==> src/rtl/reg_write_arbiter_if.sv <==
// Request/issue bundle between the control unit and the register-write arbiter.
interface reg_write_arbiter_if #(
  parameter int DATA_W = 32
);
  logic              alu_valid;
  logic              alu_dst;
  logic [DATA_W-1:0] alu_data;
  logic              alu_ready;
  logic              mem_valid;
  logic              mem_dst;
  logic [DATA_W-1:0] mem_data;
  logic              mem_ready;
  logic              link_valid;
  logic [DATA_W-1:0] link_data;
  logic              link_ready;
  logic              sp_valid;
  logic [DATA_W-1:0] sp_data;
  logic              sp_ready;
  logic              hold;
  logic [2:0]        BancoWriteReg;
  logic              RegWrite;
  logic [DATA_W-1:0] WriteData;
  logic              busy;

  modport master (
    output alu_valid, alu_dst, alu_data,
    output mem_valid, mem_dst, mem_data,
    output link_valid, link_data,
    output sp_valid, sp_data,
    output hold,
    input  alu_ready, mem_ready, link_ready, sp_ready,
    input  BancoWriteReg, RegWrite, WriteData, busy
  );

  modport slave (
    input  alu_valid, alu_dst, alu_data,
    input  mem_valid, mem_dst, mem_data,
    input  link_valid, link_data,
    input  sp_valid, sp_data,
    input  hold,
    output alu_ready, mem_ready, link_ready, sp_ready,
    output BancoWriteReg, RegWrite, WriteData, busy
  );
endinterface

==> src/rtl/reg_write_arbiter.sv <==
// Round-robin arbiter for the single register-bank write port.
// Requesters: 0 = alu, 1 = mem, 2 = link, 3 = sp; each has a one-entry buffer.
module reg_write_arbiter #(
  parameter int         DATA_W    = 32,
  parameter logic [2:0] SP_CODE   = 3'd3,
  parameter logic [2:0] LINK_CODE = 3'd4
) (
  input logic            clk,
  input logic            reset,
  reg_write_arbiter_if.slave bus
);

  logic [3:0]        pend;
  logic [3:0]        valid;
  logic [3:0]        accept;
  logic [DATA_W-1:0] data_q  [4];
  logic [2:0]        code_q  [4];
  logic [DATA_W-1:0] in_data [4];
  logic [2:0]        in_code [4];
  logic [1:0]        rr_ptr;
  logic [1:0]        winner;
  logic              found;
  logic              issue;
  logic              regwrite_q;
  logic [2:0]        bwr_q;
  logic [DATA_W-1:0] wdata_q;

  // Gather incoming requests; ready depends only on registered pend.
  always_comb begin
    valid      = {bus.sp_valid, bus.link_valid, bus.mem_valid, bus.alu_valid};
    accept     = valid & ~pend;
    in_data[0] = bus.alu_data;
    in_data[1] = bus.mem_data;
    in_data[2] = bus.link_data;
    in_data[3] = bus.sp_data;
    in_code[0] = bus.alu_dst ? 3'd1 : 3'd0;
    in_code[1] = bus.mem_dst ? 3'd2 : 3'd0;
    in_code[2] = LINK_CODE;
    in_code[3] = SP_CODE;
  end

  // Pick the first pending requester starting at rr_ptr.
  always_comb begin
    logic [1:0] idx;
    idx    = '0;
    winner = rr_ptr;
    found  = 1'b0;
    for (int unsigned k = 0; k < 4; k++) begin
      idx = rr_ptr + 2'(k);
      if (!found && pend[idx]) begin
        winner = idx;
        found  = 1'b1;
      end
    end
    issue = found & ~bus.hold;
  end

  // Capture accepted requests and issue at most one write per cycle.
  // Accept and issue never touch the same pend bit in one edge, since a
  // pending requester is not ready.
  always_ff @(posedge clk or posedge reset) begin
    if (reset) begin
      pend       <= '0;
      rr_ptr     <= '0;
      regwrite_q <= 1'b0;
      bwr_q      <= '0;
      wdata_q    <= '0;
      for (int unsigned i = 0; i < 4; i++) begin
        data_q[i] <= '0;
        code_q[i] <= '0;
      end
    end else begin
      for (int unsigned i = 0; i < 4; i++) begin
        if (accept[i]) begin
          pend[i]   <= 1'b1;
          data_q[i] <= in_data[i];
          code_q[i] <= in_code[i];
        end
      end
      if (issue) begin
        regwrite_q   <= 1'b1;
        bwr_q        <= code_q[winner];
        wdata_q      <= data_q[winner];
        pend[winner] <= 1'b0;
        rr_ptr       <= winner + 2'd1;
      end else begin
        regwrite_q <= 1'b0;
      end
    end
  end

  assign bus.alu_ready     = ~pend[0];
  assign bus.mem_ready     = ~pend[1];
  assign bus.link_ready    = ~pend[2];
  assign bus.sp_ready      = ~pend[3];
  assign bus.busy          = |pend;
  assign bus.RegWrite      = regwrite_q;
  assign bus.BancoWriteReg = bwr_q;
  assign bus.WriteData     = wdata_q;

endmodule

==> src/flat_wrapper.sv <==
// flat-port wrapper written by rule: the top's interface ports become plain ports
module reg_write_arbiter_flat 
#(
  parameter int         DATA_W    = 32,
  parameter logic [2:0] SP_CODE   = 3'd3,
  parameter logic [2:0] LINK_CODE = 3'd4
)
  (clk, reset, bus_alu_valid, bus_alu_dst, bus_alu_data, bus_mem_valid, bus_mem_dst, bus_mem_data, bus_link_valid, bus_link_data, bus_sp_valid, bus_sp_data, bus_hold, bus_alu_ready, bus_mem_ready, bus_link_ready, bus_sp_ready, bus_BancoWriteReg, bus_RegWrite, bus_WriteData, bus_busy);
  reg_write_arbiter_if #(.DATA_W(DATA_W)) bus_i ();
  input logic clk;
  input logic reset;
  input wire logic [$bits(bus_i.alu_valid)-1:0] bus_alu_valid;
  input wire logic [$bits(bus_i.alu_dst)-1:0] bus_alu_dst;
  input wire logic [$bits(bus_i.alu_data)-1:0] bus_alu_data;
  input wire logic [$bits(bus_i.mem_valid)-1:0] bus_mem_valid;
  input wire logic [$bits(bus_i.mem_dst)-1:0] bus_mem_dst;
  input wire logic [$bits(bus_i.mem_data)-1:0] bus_mem_data;
  input wire logic [$bits(bus_i.link_valid)-1:0] bus_link_valid;
  input wire logic [$bits(bus_i.link_data)-1:0] bus_link_data;
  input wire logic [$bits(bus_i.sp_valid)-1:0] bus_sp_valid;
  input wire logic [$bits(bus_i.sp_data)-1:0] bus_sp_data;
  input wire logic [$bits(bus_i.hold)-1:0] bus_hold;
  output wire logic [$bits(bus_i.alu_ready)-1:0] bus_alu_ready;
  output wire logic [$bits(bus_i.mem_ready)-1:0] bus_mem_ready;
  output wire logic [$bits(bus_i.link_ready)-1:0] bus_link_ready;
  output wire logic [$bits(bus_i.sp_ready)-1:0] bus_sp_ready;
  output wire logic [$bits(bus_i.BancoWriteReg)-1:0] bus_BancoWriteReg;
  output wire logic [$bits(bus_i.RegWrite)-1:0] bus_RegWrite;
  output wire logic [$bits(bus_i.WriteData)-1:0] bus_WriteData;
  output wire logic [$bits(bus_i.busy)-1:0] bus_busy;
  assign bus_i.alu_valid = bus_alu_valid;
  assign bus_i.alu_dst = bus_alu_dst;
  assign bus_i.alu_data = bus_alu_data;
  assign bus_i.mem_valid = bus_mem_valid;
  assign bus_i.mem_dst = bus_mem_dst;
  assign bus_i.mem_data = bus_mem_data;
  assign bus_i.link_valid = bus_link_valid;
  assign bus_i.link_data = bus_link_data;
  assign bus_i.sp_valid = bus_sp_valid;
  assign bus_i.sp_data = bus_sp_data;
  assign bus_i.hold = bus_hold;
  assign bus_alu_ready = bus_i.alu_ready;
  assign bus_mem_ready = bus_i.mem_ready;
  assign bus_link_ready = bus_i.link_ready;
  assign bus_sp_ready = bus_i.sp_ready;
  assign bus_BancoWriteReg = bus_i.BancoWriteReg;
  assign bus_RegWrite = bus_i.RegWrite;
  assign bus_WriteData = bus_i.WriteData;
  assign bus_busy = bus_i.busy;
  reg_write_arbiter #(.DATA_W(DATA_W), .SP_CODE(SP_CODE), .LINK_CODE(LINK_CODE)) u_core (.clk(clk), .reset(reset), .bus(bus_i));
endmodule
==> config.mk <==
export PLATFORM = asap7
export DESIGN_NAME = reg_write_arbiter_flat
export DESIGN_NICKNAME = d
export VERILOG_FILES = /design/src/rtl/reg_write_arbiter_if.sv /design/src/rtl/reg_write_arbiter.sv /design/src/flat_wrapper.sv
export SDC_FILE = /design/constraint.sdc
export NUM_CORES = 1
export LEC_CHECK = 0
export BUFFER_PORTS_ARGS = -buffer_cell BUFx4_ASAP7_75t_R
export CORE_MARGIN = 3
export CORE_UTILIZATION = 28
export CORNER = TC
export CTS_CLUSTER_DIAMETER = 5
export DETAILED_ROUTE_END_ITERATION = 16
export PLACE_DENSITY = 0.49
export SLEW_MARGIN = 20
export SYNTH_ARGS = -nofsm -noshare
export SYNTH_HDL_FRONTEND = slang
export SYNTH_SLANG_ARGS = --single-unit
==> constraint.sdc <==
# times in ps, capacitances in fF
create_clock -name clk -period 810 [get_ports clk]
set_input_delay 81 -clock clk [delete_from_list [all_inputs] [get_ports clk]]
set_output_delay 81 -clock clk [all_outputs]
set_load 0.5 [all_outputs]
==> Yosys cells after proc, flatten, opt, wreduce, memory -nomap -nowiden <==
Cells that the tools add are included.
{ "word_totals": {"rom_bits": 0, "inputBits": 137, "mem_bits_rw": 0, "memories": 0, "latch_bits": 0, "wordCells": 74, "reg_bits": 178} }
{ "classes": {"bitwise": 11, "order_cmp": 7, "mux": 31, "div_mod_pow": 0, "multipliers": 0, "reduce_logical": 8, "eq_ne": 0, "add_sub_neg": 4, "shift": 0} }
{ "ops": {"columns": ["operator", "count"], "rows": [
  ["$bmux W32 S2", 1],
  ["$mux W32", 2],
  ["$lt A2 B3 Y1 const B", 5],
  ["$mux W1", 15],
  ["$and A4 B4 Y4", 2],
  ["$bmux W1 S2", 4],
  ["$mux W2", 4],
  ["$not A4 Y4", 2],
  ["$bmux W3 S2", 1],
  ["$mux W3", 2],
  ["$not A1 Y1", 5],
  ["$add A2 B1 Y2 const B", 2],
  ["$add A2 B2 Y2 const B", 2],
  ["$logic_and A1 B1 Y1", 4],
  ["$mux W4", 1],
  ["$reduce_or A4 Y1", 1],
  ["$ge A3 B3 Y1 const B", 1],
  ["$logic_not A1 Y1", 3],
  ["$not A2 Y3", 1],
  ["$demux W1 S2", 1],
  ["$ge A2 B1 Y1 const B", 1],
  ["$and A1 B1 Y1", 1]
]} }

==> Depth between registers and ports, before layout <==
{ "logic_depth": {"word_depth": 19, "ltp_mapped": 9, "mapped_depth_nobuf": 6} }

==> Worst setup path before layout <==
Ideal clock, no wire load.
{ "synth_path": {"kind": "register to register", "start": "register u_core.pend[2]", "end": "register u_core.wdata_q[6] (netlist: u_core.bus.WriteData[6])", "path_stages_with_launch": 8, "arrival_time_ps": 280.6, "t_required_ps": 789.5, "path_buffers": 1, "synth_period_minus_slack_ps": 301.1, "slack_ps": 508.9, "path_cell_list": "DFFASRHQNx1 -> NAND2x2 -> INVx1 -> AO21x2 -> INVx2 -> BUFx2 -> AND4x1 -> AO221x2"} }
{ "synth_via": {"elab_chain_cells": 16, "word_cells_on_any_way": 26} }
{ "synth_lines": {"columns": ["item", "line", "text"], "rows": [
  ["start: declaration", "reg_write_arbiter.sv:13", "logic [3:0] pend;"],
  ["start signal: assignment", "reg_write_arbiter.sv:63", "pend <= '0;"],
  ["start signal: indexed assignment", "reg_write_arbiter.sv:75", "pend[i] <= 1'b1;"],
  ["start signal: indexed assignment", "reg_write_arbiter.sv:84", "pend[winner] <= 1'b0;"],
  ["$bmux W1 S2", "reg_write_arbiter.sv:50", "if (!found && pend[idx]) begin"],
  ["$mux W1 (not written as such)", "reg_write_arbiter.sv:50", null],
  ["$mux W1", "reg_write_arbiter.sv:50", null],
  ["$logic_not A1 Y1", "reg_write_arbiter.sv:50", null],
  ["$logic_and A1 B1 Y1", "reg_write_arbiter.sv:50", null],
  ["$mux W1", "reg_write_arbiter.sv:50", null],
  ["$logic_not A1 Y1", "reg_write_arbiter.sv:50", null],
  ["$logic_and A1 B1 Y1", "reg_write_arbiter.sv:50", null],
  ["$mux W1", "reg_write_arbiter.sv:50", null],
  ["$logic_not A1 Y1", "reg_write_arbiter.sv:50", null],
  ["$logic_and A1 B1 Y1", "reg_write_arbiter.sv:50", null],
  ["$mux W2", "reg_write_arbiter.sv:50", null],
  ["$not A2 Y3 (not written as such)", "reg_write_arbiter.sv:83", "wdata_q <= data_q[winner];"],
  ["$bmux W32 S2", "reg_write_arbiter.sv:83", null],
  ["$mux W32 (not written as such) (2 in a row)", "reg_write_arbiter.sv:83", null],
  ["end signal: assignment", "reg_write_arbiter.sv:83", null],
  ["end: declaration", "reg_write_arbiter.sv:26", "logic [DATA_W-1:0] wdata_q;"]
]} }
Parallel ways exist; a longest one is shown, timed or not. The select of a mux whose other input is x is not followed.
A chain may end at the register's enable or synchronous reset.

==> Worst setup path after layout <==
{ "layout_path": {"start": "register u_core.pend[2]", "end": "register u_core.wdata_q[15] (netlist: u_core.bus.WriteData[15])"} }
Same word-level chain as after synthesis.

==> impl_metrics.toml <==
[outcome]
status = "completed"

[global_routing]
grt_usage = 0.0611
grt-ovfl-total = 0
use_m3 = 0.0934
gr-usage-m4 = 0.0329
busiest_layer = "M2"
grt_max_degree = 115
first_global_vias = 9037
use_m2 = 0.147
grt_pass1_wl_um = 6060

[worst_setup_path]
required_ps = 869
crit_path_start_kind = "flip-flop"
r2r_end = "u_core.bus.WriteData[15]$_DFFE_PP0P_"
crit_fanout = 41
cp-end-kind = "flip-flop"
r2r_start = "u_core.pend[2]$_DFF_PP0_"
crit_chain = "NAND2x2, INVx1, AO21x2, INVx2, AND4x1, AO221x2"
rr_worst_depth = 6
cpPeakStageDelay_ps = 113
critPathArrivalTime_ps = 589
crit_type = "flip-flop to flip-flop"
path_buf_inv = 2
rrSetupSlack_ps = 280
cpLargestDelayFamily = "buffers and inverters"
cp_slowest_cell = "INVx2"

[synth]
synth_cell_type_count = 34
syn_area_sq_um = 146
syn_avg_cell_area_sq_um = 0.155
synth_top_cell_by_area = "DFFASRHQNx1"
ys_ff_latch = 174
yosys_warnings = 1
synth-simple-area-share = 0.153
synth_top_flop_cell = "DFFASRHQNx1"
synth-adder-area-share = 0
synthArstFlopShare = 1.00
synth_common_cells = "DFFASRHQNx1 (174), NAND2x1 (138), OA21x2 (132)"
postSynthCellCount = 943
synth.most_common_cell = "DFFASRHQNx1"
synth_area_leaders = "DFFASRHQNx1 (45%), OA21x2 (9.2%), NAND2x1 (8.3%), AO211x2 (5.1%), OA211x2 (5.1%)"
synth_compound_area_frac = 0.317
synth_xor_area_frac = 0.00110
netlist.area_leader.share = 0.452
synth-seq-area-share = 0.452
synth_comb_area_leader = "compound AO/OA/AOI/OAI gates"

[pwr]
pwr_density_cell_mw_per_mm2 = 9090
power.leakage_nw = 128
irDropWorstVdd_v = 0.00289

[clock_network]
cts_hold_buffers = 0
cts_resized = 0
clk_path_buf_depth = 2
cts_setup_buffers = 0
cts_tree = "done"
clk_pin_slew_ps = 14
htree_levels = 4
cts_root_buffer = "BUFx8"
clock_sinks = 174
numCtsBuffers = 17
insertion_delay_ps = 83

[route]
drtIter0Drc = 247
detail-route-antenna-nets = 0
drc = 0
vias_per_cell = 7.38
drt_pass1_iterations = 4
wl_per_cell_um = 3.01
finalWirelength_um = 4260
vias = 10500

[timing]
fin_crit_ps = 530
relSlewSlack = 0.250
rsz0062_at_grt = "no"
setup_violations = 0
fin_setup_tns_ps = 0
clock.fmax_ghz = 1.89
slew_violations = 0
finalHoldViolCount = 0
whs_ps = 27.8
tightest_slew_ps = 240
fin_crit_sh = 0.654
finClkSkew_ps = 7.02

[die]
initial_utilization = 0.286
die_x_um = 28.8
core_sq_um = 511
ios = 178
die_h_um = 28.8
dieArea_sq_um = 831
std_cell_rows = 83

[hold_path]
whs_path_depth = 2
min_to = "u_core.data_q[88]$_DFFE_PP0P_"
hold_class = "input port to flip-flop"
min_from = "bus_mem_data[24]"

[placed_design]
port_buffers = 177
dp_hpwl_um = 3110
gp_congestion = 0.544

[finish]
final_util = 0.351
synthToLayoutAreaGrowth_pct = 22.7
layout.nets = 1378
fillCellCount = 2408
antennaDiodeCount = 0
drive_gt1_frac = 0.435

[job]
cap_violations = 0
cell usage in the layout (no fill, tap or decap), types with 34 or more instances in the layout:
cell type,instances
OA21x2,132
AOI21x1,35
AOI221x1,34
AND2x2,66
INVx1,77
OA211x2,64
BUFx4,177
DFFASRHQNx1,174
NAND2x1,138
TIEHIx1,174
worst max path at each step:
stage / from / end / slack [ps] / cells past startpoint
2_1_floorplan: reset / u_core.bus.BancoWriteReg[0]$_DFFE_PP0P_ / 254 / 1
5_1_grt: u_core.pend[2]$_DFF_PP0_ / u_core.bus.WriteData[15]$_DFFE_PP0P_ / 257 / 6
3_5_place_dp: u_core.pend[2]$_DFF_PP0_ / u_core.bus.WriteData[15]$_DFFE_PP0P_ / 283 / 5
3_3_place_gp: u_core.pend[2]$_DFF_PP0_ / u_core.bus.WriteData[14]$_DFFE_PP0P_ / 292 / 5
4_1_cts: u_core.pend[2]$_DFF_PP0_ / u_core.bus.WriteData[15]$_DFFE_PP0P_ / 283 / 5
6_report: u_core.pend[2]$_DFF_PP0_ / u_core.bus.WriteData[15]$_DFFE_PP0P_ / 280 / 6
per-stage QoR:
step | setup slack (ps) | cell area [sq um] | cells | power [W]
after floorplan | 254 | 153 | 1116 | 0.00122
after global placement | 292 | 170 | 1382 | 0.00135
after detailed placement | 283 | 170 | 1382 | 0.00135
after CTS | 283 | 177 | 1412 | 0.00163
after global routing | 257 | 179 | 1418 | 0.00169
final | 280 | 179 | 1418 | 0.00163
registers in the layout, summed over array words and instances, names as in the netlist:
signal / cells
u_core.bus.RegWrite: 1
u_core.code_q: 4
u_core.rr_ptr: 2
u_core.pend: 4
u_core.bus.WriteData: 32
u_core.data_q: 128
u_core.bus.BancoWriteReg: 3
layout make-up:
type	count	area (sq um)	area share
clock inverters	3	0.262	0.00147
repair buffers	198	21.2	0.119
multi-input cells	594	68.7	0.384
flip-flops and latches	174	66.0	0.368
clock buffers	27	6.74	0.0376
well taps	166	4.84	0.0270
inverters	82	3.70	0.0207
tie cells	174	7.61	0.0425
layer usage:
layer,routed length [um],vias to the layer above
M7,0,-
M6,0,0
M5,327,8
M4,467,161
M3,1650,573
M2,1820,5983
M1,-,3745
report_power, final:
group | internal (W) | total [W] | switching, W
sequential | 0.000445 | 0.000552 | 0.000106
clock | 0.000174 | 0.000281 | 0.000107
combinational | 0.000405 | 0.000795 | 0.000391
kinds of logic after synthesis:
| group | Yosys count |
|---|---|
| AO/OA/AOI/OAI | 345 |
| XOR/XNOR | 1 |
| AND/OR/NAND/NOR | 248 |
| other | 1 |
| buffers and inverters | 174 |
| flip-flops | 174 |
Power figures use the tool's default switching activity.
